==> src/rtl/alu_pipe_hs.sv <==
// Pipelined ALU with valid/ready handshake, per-stage backpressure and flush.
// Stage 0 registers the ALU result and flags; later stages only carry them toward writeback.

module alu_pipe_hs_stage #(
  parameter int DW = 8
) (
  input  logic          clk,
  input  logic          reset,
  input  logic          flush,
  input  logic          load,
  input  logic          vin,
  input  logic [DW-1:0] din,
  output logic          vq,
  output logic [DW-1:0] dq
);
  always_ff @(posedge clk or posedge reset) begin
    if (reset) begin
      vq <= 1'b0;
      dq <= '0;
    end else begin
      if (flush)     vq <= 1'b0;
      else if (load) vq <= vin;
      // Data moves only with a valid entry, so stalled or idle outputs stay put.
      if (load && vin) dq <= din;
    end
  end
endmodule

module alu_pipe_hs #(
  parameter  int WIDTH  = 32,
  parameter  int STAGES = 3,
  localparam int SHW    = $clog2(WIDTH)
) (
  input  logic             clk,
  input  logic             reset,
  input  logic             flush,
  input  logic             in_valid,
  output logic             in_ready,
  input  logic [WIDTH-1:0] operand_a,
  input  logic [WIDTH-1:0] operand_b,
  input  logic [4:0]       alu_op,
  output logic             out_valid,
  input  logic             out_ready,
  output logic [WIDTH-1:0] result,
  output logic             zero,
  output logic             carry,
  output logic             overflow,
  output logic             negative,
  output logic             illegal
);
  localparam int DW = WIDTH + 5;

  typedef enum logic [4:0] {
    OP_ADD  = 5'd0,  OP_SUB  = 5'd1,  OP_AND  = 5'd2,  OP_OR   = 5'd3,
    OP_XOR  = 5'd4,  OP_SLT  = 5'd5,  OP_SLL  = 5'd6,  OP_SRL  = 5'd7,
    OP_SRA  = 5'd8,  OP_NOR  = 5'd9,  OP_SGE  = 5'd10, OP_SLTU = 5'd11,
    OP_SGEU = 5'd12
  } op_e;

  logic [WIDTH:0]   sum, dif;
  logic [WIDTH-1:0] res;
  logic [SHW-1:0]   shamt;
  logic             c, ov, ill, slt, sltu, sa;

  assign shamt = operand_b[SHW-1:0];
  assign sa    = operand_a[WIDTH-1];
  assign slt   = $signed(operand_a) < $signed(operand_b);
  assign sltu  = operand_a < operand_b;

  always_comb begin
    sum = {1'b0, operand_a} + {1'b0, operand_b};
    dif = {1'b0, operand_a} + {1'b0, ~operand_b} + {{WIDTH{1'b0}}, 1'b1};
    res = '0;
    c   = 1'b0;
    ov  = 1'b0;
    ill = 1'b0;
    case (alu_op)
      OP_ADD: begin
        res = sum[WIDTH-1:0];
        c   = sum[WIDTH];
        ov  = (sa == operand_b[WIDTH-1]) && (sum[WIDTH-1] != sa);
      end
      OP_SUB: begin
        res = dif[WIDTH-1:0];
        c   = dif[WIDTH];
        ov  = (sa != operand_b[WIDTH-1]) && (dif[WIDTH-1] != sa);
      end
      OP_AND:  res = operand_a & operand_b;
      OP_OR:   res = operand_a | operand_b;
      OP_XOR:  res = operand_a ^ operand_b;
      OP_NOR:  res = ~(operand_a | operand_b);
      OP_SLT:  res = {{(WIDTH-1){1'b0}}, slt};
      OP_SGE:  res = {{(WIDTH-1){1'b0}}, ~slt};
      OP_SLTU: res = {{(WIDTH-1){1'b0}}, sltu};
      OP_SGEU: res = {{(WIDTH-1){1'b0}}, ~sltu};
      OP_SLL:  res = operand_a << shamt;
      OP_SRL:  res = operand_a >> shamt;
      OP_SRA:  res = $signed(operand_a) >>> shamt;
      default: ill = 1'b1;
    endcase
  end

  logic [DW-1:0] din;
  assign din = {ill, res[WIDTH-1], ov, c, (res == '0), res};

  logic [STAGES-1:0]         vld_pipe, load, sin_v;
  logic [STAGES-1:0][DW-1:0] dat_pipe, sin_d;
  logic                      accept;

  // Ready ripples back from the output; an empty stage always loads so bubbles collapse.
  always_comb begin
    logic nxt;
    nxt  = out_ready;
    load = '0;
    for (int i = STAGES - 1; i >= 0; i--) begin
      load[i] = !vld_pipe[i] || nxt;
      nxt     = load[i];
    end
  end

  assign in_ready = load[0] && !flush && !reset;
  assign accept   = in_valid && in_ready;

  for (genvar i = 0; i < STAGES; i++) begin : g_stage
    if (i == 0) begin : g_head
      assign sin_v[i] = accept;
      assign sin_d[i] = din;
    end else begin : g_body
      assign sin_v[i] = vld_pipe[i-1];
      assign sin_d[i] = dat_pipe[i-1];
    end
    alu_pipe_hs_stage #(.DW(DW)) u_stage (
      .clk   (clk),
      .reset (reset),
      .flush (flush),
      .load  (load[i]),
      .vin   (sin_v[i]),
      .din   (sin_d[i]),
      .vq    (vld_pipe[i]),
      .dq    (dat_pipe[i])
    );
  end

  assign out_valid = vld_pipe[STAGES-1];
  assign {illegal, negative, overflow, carry, zero, result} = dat_pipe[STAGES-1];

endmodule

==> config.mk <==
export PLATFORM = ihp-sg13g2
export DESIGN_NAME = alu_pipe_hs
export DESIGN_NICKNAME = d
export VERILOG_FILES = /design/src/rtl/alu_pipe_hs.sv
export SDC_FILE = /design/constraint.sdc
export NUM_CORES = 1
export LEC_CHECK = 0
export BUFFER_PORTS_ARGS = -buffer_cell sg13g2_buf_2
export CAP_MARGIN = 30
export CORE_ASPECT_RATIO = 0.8
export CORE_MARGIN = 20
export CORE_UTILIZATION = 60
export CTS_CLUSTER_DIAMETER = 50
export CTS_CLUSTER_SIZE = 6
export DETAILED_ROUTE_END_ITERATION = 7
export GPL_ROUTABILITY_DRIVEN = 0
export MAX_ROUTING_LAYER = Metal4
export PLACE_DENSITY = 0.76
export SYNTH_ARGS = -nofsm -noshare
export SYNTH_HDL_FRONTEND = slang
export SYNTH_SLANG_ARGS = --single-unit
==> constraint.sdc <==
create_clock -name clk -period 4.1 [get_ports clk]
set_input_delay 0.41 -clock clk [delete_from_list [all_inputs] [get_ports clk]]
set_output_delay 0.41 -clock clk [all_outputs]
set_load 0.02 [all_outputs]
==> results.json, run 1 <==
{
  "drt_iter0_markers": 1436,
  "synth_simple_gate_area_share_pct": 25.5,
  "tap_cells": 0,
  "reg2reg_depth": 15,
  "p_int_mw": 2.92,
  "setup_ws_ps": 146,
  "viasPerCell": 7.69,
  "synth_warnings": 1,
  "drive_gt1_share_pct": 7.27,
  "outcome": "finished, violations left",
  "grt_pass1_vias": 15200,
  "rrSetupSlack_ps": 1140,
  "start_util_pct": 61.1,
  "grt_max_degree": 17,
  "fp.dieH_um": 224,
  "cts_buffers": 17,
  "muxShareOfSynthArea_pct": 18.7,
  "postRouteAntennaNets": 0,
  "hold_violations": 0,
  "hold_ws_ps": 251,
  "avgSynthCellArea_um2": 12.8,
  "powerDensity_nw_per_um2": 151,
  "diodes": 0,
  "power_leakage_nw": 1080,
  "dp_cells": 2044,
  "yosysUniqueCellTypes": 36,
  "crit_buf_inv": 3,
  "fin_tns_setup_ps": 0,
  "irDropWorstVdd_mv": 1.80,
  "power_frac_clock_pct": 22.2,
  "crit_arrival_ps": 4120,
  "die_w_um": 270,
  "io_buffers": 112,
  "htreeDepth": 4,
  "wire_per_inst_um": 34.7,
  "hold_path_class": "input port to flip-flop",
  "grt_first_pass_wirelength_um": 108000,
  "crit_slowest_cell": "nor4_1",
  "max_freq_mhz": 253,
  "startpoint": "operand_b[0]",
  "final_cell_mix": "buf_1 (232), o21ai_1 (194), nand2_1 (189)",
  "criticalPathCategory": "input port to flip-flop",
  "violations": "max-fanout violations",
  "crit_chain": "buf_2 > buf_2 > buf_1 > mux2_1 > mux2_1 > a21oi_1 > nor3_1 > nor4_1 > nand4_1 > nor4_1 > and4_1 > nand4_1 > or4_1 > nor4_1 > nand4_1 > nor4_1 > nand4_1 > o21ai_1",
  "synth_seq_area_share_pct": 21.3,
  "fin_nets": 2137,
  "finalSetupViolCount": 0,
  "max_stage_delay_ps": 380,
  "fin_crit_sh_pct": 96.4,
  "ys.flop_type": "dfrbpq_1",
  "area_growth_pct": 4.02,
  "p_sw_share_pct": 27.1,
  "synth-compound-area-share_pct": 20.8,
  "cpLargestDelayFamily": "simple AND/OR/NAND/NOR gates",
  "netlist_area_um2": 25500,
  "antenna_found_initial": 0,
  "clock_path_buffers": 2,
  "critPathLaunchType": "input port",
  "seq_power_share_pct": 48.1,
  "drv_fanout": 1,
  "core-area_um2": 41700,
  "final_common_cell": "buf_1",
  "fin_worst_skew_ps": 7.04,
  "tightest_slew_ps": 661,
  "slew_viol_final": 0,
  "path_max_fanout": 8,
  "clk_latency_ps": 300,
  "vias": 15900,
  "route.detailed.drc": 0,
  "cts.sinks": 111,
  "wirelength_um": 71500,
  "r2r-end": "g_stage[0].u_stage.dq[32]$_DFFE_PP0P_",
  "comb_power_share_pct": 29.7,
  "total_power_mw": 4.01,
  "clock-root-buffer": "buf_8",
  "max_slew_margin_pct": 73.6,
  "die_area_um2": 60700,
  "synth_comb_area_leader": "simple AND/OR/NAND/NOR gates",
  "cts_hold_buffers": 0,
  "power.switching_mw": 1.09,
  "overflow": 0,
  "syn_inst": 1994,
  "critPathCapture": "g_stage[0].u_stage.dq[32]$_DFFE_PP0P_",
  "cts_setup_buffers": 0,
  "worstSetupPathDepth": 18,
  "period_minus_slack_ps": 3950,
  "synth_fp_nets": 2068,
  "path_clk_slew_ps": 30,
  "drv_cap": 0,
  "instances_no_fill": 2062,
  "grt.total_usage_pct": 20.7,
  "crit_path_end_kind": "flip-flop",
  "hpwl_um": 58700,
  "rsz0062_at_grt": "no",
  "ys_ff_latch": 111,
  "ios": 113,
  "first_pass_iters": 5,
  "rows": 48,
  "synth_xor_area_share_pct": 2.45,
  "post_cts_resized": 0,
  "cts_tree": "built",
  "r2r_start": "g_stage[2].u_stage.vq$_DFFE_PP0P_",
  "crit_required_ps": 4270,
  "dp_slack_ps": -25.4
}
[flip-flops by register name (all words and copies together), names as in the netlist]
name and count:
g_stage.u_stage.vq 3, g_stage.u_stage.dq 108
[power groups by stage]
stage	logic, mW	clock network (mW)	registers [mW]
after floorplan	0.875	0	1.92
after global placement	1.13	0	1.93
after detailed placement	1.15	0	1.94
after CTS	1.16	0.900	1.93
after global routing	1.27	0.937	1.95
final	1.19	0.888	1.93
[cells by family after synthesis]
family          count (synthesis)
simple gates                  739
compound gates                513
buf+inv                       367
mux                           221
flops                         111
xor+xnor                       43
[worst min-delay path by stage]
stage / start / to / slack, ps / cells past startpoint
detailed placement: g_stage[0].u_stage.dq[32]$_DFFE_PP0P_ / g_stage[0].u_stage.dq[32]$_DFFE_PP0P_ / 280 / 2
global route: flush / g_stage[1].u_stage.vq$_DFFE_PP0P_ / 230 / 2
global placement: g_stage[0].u_stage.dq[29]$_DFFE_PP0P_ / g_stage[0].u_stage.dq[29]$_DFFE_PP0P_ / 280 / 2
finish: flush / g_stage[2].u_stage.vq$_DFFE_PP0P_ / 250 / 2
floorplan: g_stage[0].u_stage.dq[34]$_DFFE_PP0P_ / g_stage[0].u_stage.dq[34]$_DFFE_PP0P_ / 260 / 2
CTS: flush / g_stage[2].u_stage.vq$_DFFE_PP0P_ / 230 / 2
[routing by layer]
metal	share of wire (%)	GRT usage, %	up-vias	routed length [um]
Metal5	0	-	-	0
Metal4	8.0	0.347	0	5750
Metal3	50	27.0	1070	36000
Metal2	42	33.3	7499	29800
Metal1	-	-	7295	-
[final cells by class]
cell class              instances  area [um^2]
multi-input cells            1516        17200
fillers                      2242        15200
flip-flops and latches        111         5440
repair buffers                351         2760
clock buffers                  17          749
inverters                      66          359
clock inverters                 1         5.44
[stage by stage]
stage / utilization (%) / cell area, um^2
floorplan: - / 25500
global placement: 61.7 / 25800
detailed placement: 61.7 / 25800
CTS: 63.5 / 26500
global route: 63.5 / 26500
finish: 63.5 / 26500
[synthesized netlist by cell type, drive strengths merged, types with 45 or more instances]
cell    instances  area [um^2]
and2           45          408
buf           301         2490
o21ai         194         1760
nor3           59          557
mux2          183         3320
a21oi         158         1460
nand3          66          599
dfrbpq        111         5440
a22oi          55          597
inv            66          359
nor2          163         1180
a221oi         76         1100
nand2         189         1370
Power figures use the tool's default switching activity.
==> inputs of run 2 (changes only) <==
--- a/config.mk
+++ b/config.mk
@@ -14,8 +14,8 @@
 export CTS_CLUSTER_SIZE = 6
 export DETAILED_ROUTE_END_ITERATION = 7
 export GPL_ROUTABILITY_DRIVEN = 0
-export MAX_ROUTING_LAYER = Metal4
 export PLACE_DENSITY = 0.76
 export SYNTH_ARGS = -nofsm -noshare
 export SYNTH_HDL_FRONTEND = slang
+export SYNTH_HIERARCHICAL = 1
 export SYNTH_SLANG_ARGS = --single-unit
==> results.json, run 2 <==
{
  "die_w_um": 275,
  "yosysTopAreaCellShare_pct": 21.1,
  "drive_gt1_share_pct": 9.33,
  "fin_tns_setup_ps": 0,
  "crit_arrival_ps": 4090,
  "crit_required_ps": 4270,
  "grt_first_pass_wirelength_um": 107000,
  "drv_cap": 0,
  "hold_violations": 0,
  "outcome": "complete, no violations",
  "htreeDepth": 5,
  "grt.total_usage_pct": 14.5,
  "cpLargestDelayFamily": "simple AND/OR/NAND/NOR gates",
  "dp_slack_ps": 35.3,
  "hpwl_um": 58500,
  "viasPerCell": 7.48,
  "hold_path_class": "input port to flip-flop",
  "wire_per_inst_um": 34.2,
  "power_leakage_nw": 1090,
  "ios": 113,
  "fp.dieH_um": 228,
  "criticalPathCategory": "input port to flip-flop",
  "overflow": 0,
  "max_stage_delay_ps": 360,
  "yosysMostFrequentCell": "o21ai_1",
  "synth.area.top_cells": "dfrbpq_1 (21%), mux2_1 (13%), mux4_1 (7.6%)",
  "antenna_found_initial": 0,
  "cts_hold_buffers": 0,
  "crit_path_end_kind": "flip-flop",
  "path_clk_slew_ps": 20,
  "cts.sinks": 114,
  "final_cell_mix": "buf_1 (235), o21ai_1 (198), mux2_1 (195)",
  "vias": 15600,
  "worstSetupPathDepth": 17,
  "fin_nets": 2151,
  "drv_fanout": 0,
  "fin_util_pct": 64.8,
  "nFillCells": 2230,
  "critPathCapture": "g_stage[0].u_stage/dq[32]$_DFFE_PP0P_",
  "top_regs": "g_stage.u_stage/dq x111, g_stage.u_stage/vq x3",
  "finalSetupViolCount": 0,
  "tap_cells": 0,
  "clock-root-buffer": "buf_8",
  "period_minus_slack_ps": 3920,
  "r2r-end": "g_stage[0].u_stage/dq[1]$_DFFE_PP0P_",
  "powerDensity_nw_per_um2": 156,
  "postRouteAntennaNets": 0,
  "critPathLaunchType": "input port",
  "grt_pass1_vias": 15100,
  "crit_slowest_cell": "mux4_1",
  "instances_no_fill": 2089,
  "dp_cells": 2034,
  "wirelength_um": 71400,
  "largest_reg_flops": 111,
  "synth_fp_nets": 2010,
  "core-area_um2": 42500,
  "rows": 48,
  "start_util_pct": 62.2,
  "io_buffers": 112,
  "ys.flop_type": "dfrbpq_1",
  "area_growth_pct": 4.09,
  "startpoint": "operand_b[0]",
  "grt_max_degree": 9,
  "ys_ff_latch": 114,
  "cts_tree": "built",
  "setup_ws_ps": 178,
  "synth_common_cells": "o21ai_1 (198), mux2_1 (195), buf_1 (170), nand2_1 (159), nor2_1 (157)",
  "clock_path_buffers": 3,
  "slew_viol_final": 0,
  "max_freq_mhz": 255,
  "post_cts_resized": 0,
  "netlist_area_um2": 26400,
  "crit_chain": "buf_2 > buf_1 > buf_1 > mux4_1 > mux2_1 > a221oi_1 > nand2_1 > a221oi_1 > nand4_1 > or3_1 > or4_1 > or4_1 > nor4_1 > and4_2 > nand4_1 > nor3_2 > mux2_1",
  "synth_seq_area_share_pct": 21.1,
  "drt_iter0_markers": 1326,
  "wl_metal2_um": 29200,
  "irDropWorstVdd_mv": 2.94,
  "route.detailed.drc": 0,
  "synth_warnings": 6,
  "syn_inst": 1936,
  "wl_metal3_um": 34600,
  "yosysUniqueCellTypes": 40,
  "path_max_fanout": 8,
  "max_slew_margin_pct": 76.1,
  "clk_latency_ps": 280,
  "yosys.area.top_type": "dfrbpq_1",
  "diodes": 0,
  "tightest_slew_ps": 600,
  "reg2reg_depth": 9,
  "cts_buffers": 41,
  "die_area_um2": 62600,
  "wl_metal4_um": 5800,
  "largest_register": "g_stage.u_stage/dq",
  "final_common_cell": "buf_1",
  "fin_crit_sh_pct": 95.6,
  "rsz0062_at_grt": "no",
  "cts_setup_buffers": 0,
  "first_pass_iters": 5,
  "total_power_mw": 4.29,
  "fin_worst_skew_ps": 3.40,
  "avgSynthCellArea_um2": 13.7,
  "r2r_start": "g_stage[2].u_stage/vq$_DFFE_PP0P_",
  "rrSetupSlack_ps": 2270,
  "crit_buf_inv": 3
}
## run 2: cell types whose count changed after synthesis, moves of 15 or more
cell      before  now
nand2_1      189  159
buf_1        225  170
mux4_1        38   53
nand2b_1      35   65
a21oi_1      154  127
buf_2         57   35
buf_8          4   31
and3_1         7   23
## run 2: worst min-delay path by stage
stage | start | endpoint | slack (ps) | cells after the start
final | flush | g_stage[2].u_stage/vq$_DFFE_PP0P_ | 270 | 2
after global routing | flush | g_stage[0].u_stage/vq$_DFFE_PP0P_ | 270 | 2
after CTS | flush | g_stage[0].u_stage/vq$_DFFE_PP0P_ | 260 | 2
after detailed placement | g_stage[2].u_stage/dq[35]$_DFFE_PP0P_ | g_stage[2].u_stage/dq[35]$_DFFE_PP0P_ | 310 | 1
after global placement | g_stage[2].u_stage/vq$_DFFE_PP0P_ | g_stage[2].u_stage/vq$_DFFE_PP0P_ | 300 | 2
after floorplan | g_stage[0].u_stage/vq$_DFFE_PP0P_ | g_stage[0].u_stage/vq$_DFFE_PP0P_ | 300 | 2
## run 2: cell type report
| type | instances | area [um^2] | area share, % |
|---|---|---|---|
| inverters | 70 | 385 | 1.40 |
| multi-input cells | 1485 | 17400 | 63.3 |
| repair buffers | 365 | 2900 | 10.6 |
| clock inverters | 14 | 76.2 | 0.277 |
| flip-flops and latches | 114 | 5580 | 20.3 |
| clock buffers | 41 | 1140 | 4.15 |
## run 2: worst register-to-register path: cells and delay by family, from the launching register on
| family | cells | stage delay, ps |
|---|---|---|
| muxes | 1 | 220 |
| and+or+nand+nor | 5 | 620 |
| buffers and inverters | 3 | 680 |
| DFF | 1 | 190 |
## run 2: cell families (layout without fill, tap and decap cells)
| kind of cell | Yosys count | in the layout | share of synthesized area [%] |
|---|---|---|---|
| xor+xnor | 47 | 47 | 2.58 |
| simple gates | 722 | 722 | 24.1 |
| flops | 114 | 114 | 21.1 |
| compound gates | 468 | 468 | 18.2 |
| buf+inv | 337 | 490 | 13.0 |
| mux | 248 | 248 | 21.0 |
## run 2: where the power goes
part           internal (mW)  switching [mW]  total (mW)
registers               1.82          0.0863        1.91
clock network          0.881           0.388        1.27
logic                  0.482           0.626        1.11
## run 2: metal layers
layer	part of all wire, %	GRT usage (%)
Metal5	2.5	0.976
Metal4	8.1	0.920
Metal3	48	25.8
Metal2	41	30.7
## run 2: through the flow
stage	hold WS (ps)	instance area, um^2
floorplan	295	26400
global placement	298	26300
detailed placement	309	26300
CTS	260	27500
global route	268	27500
finish	272	27500
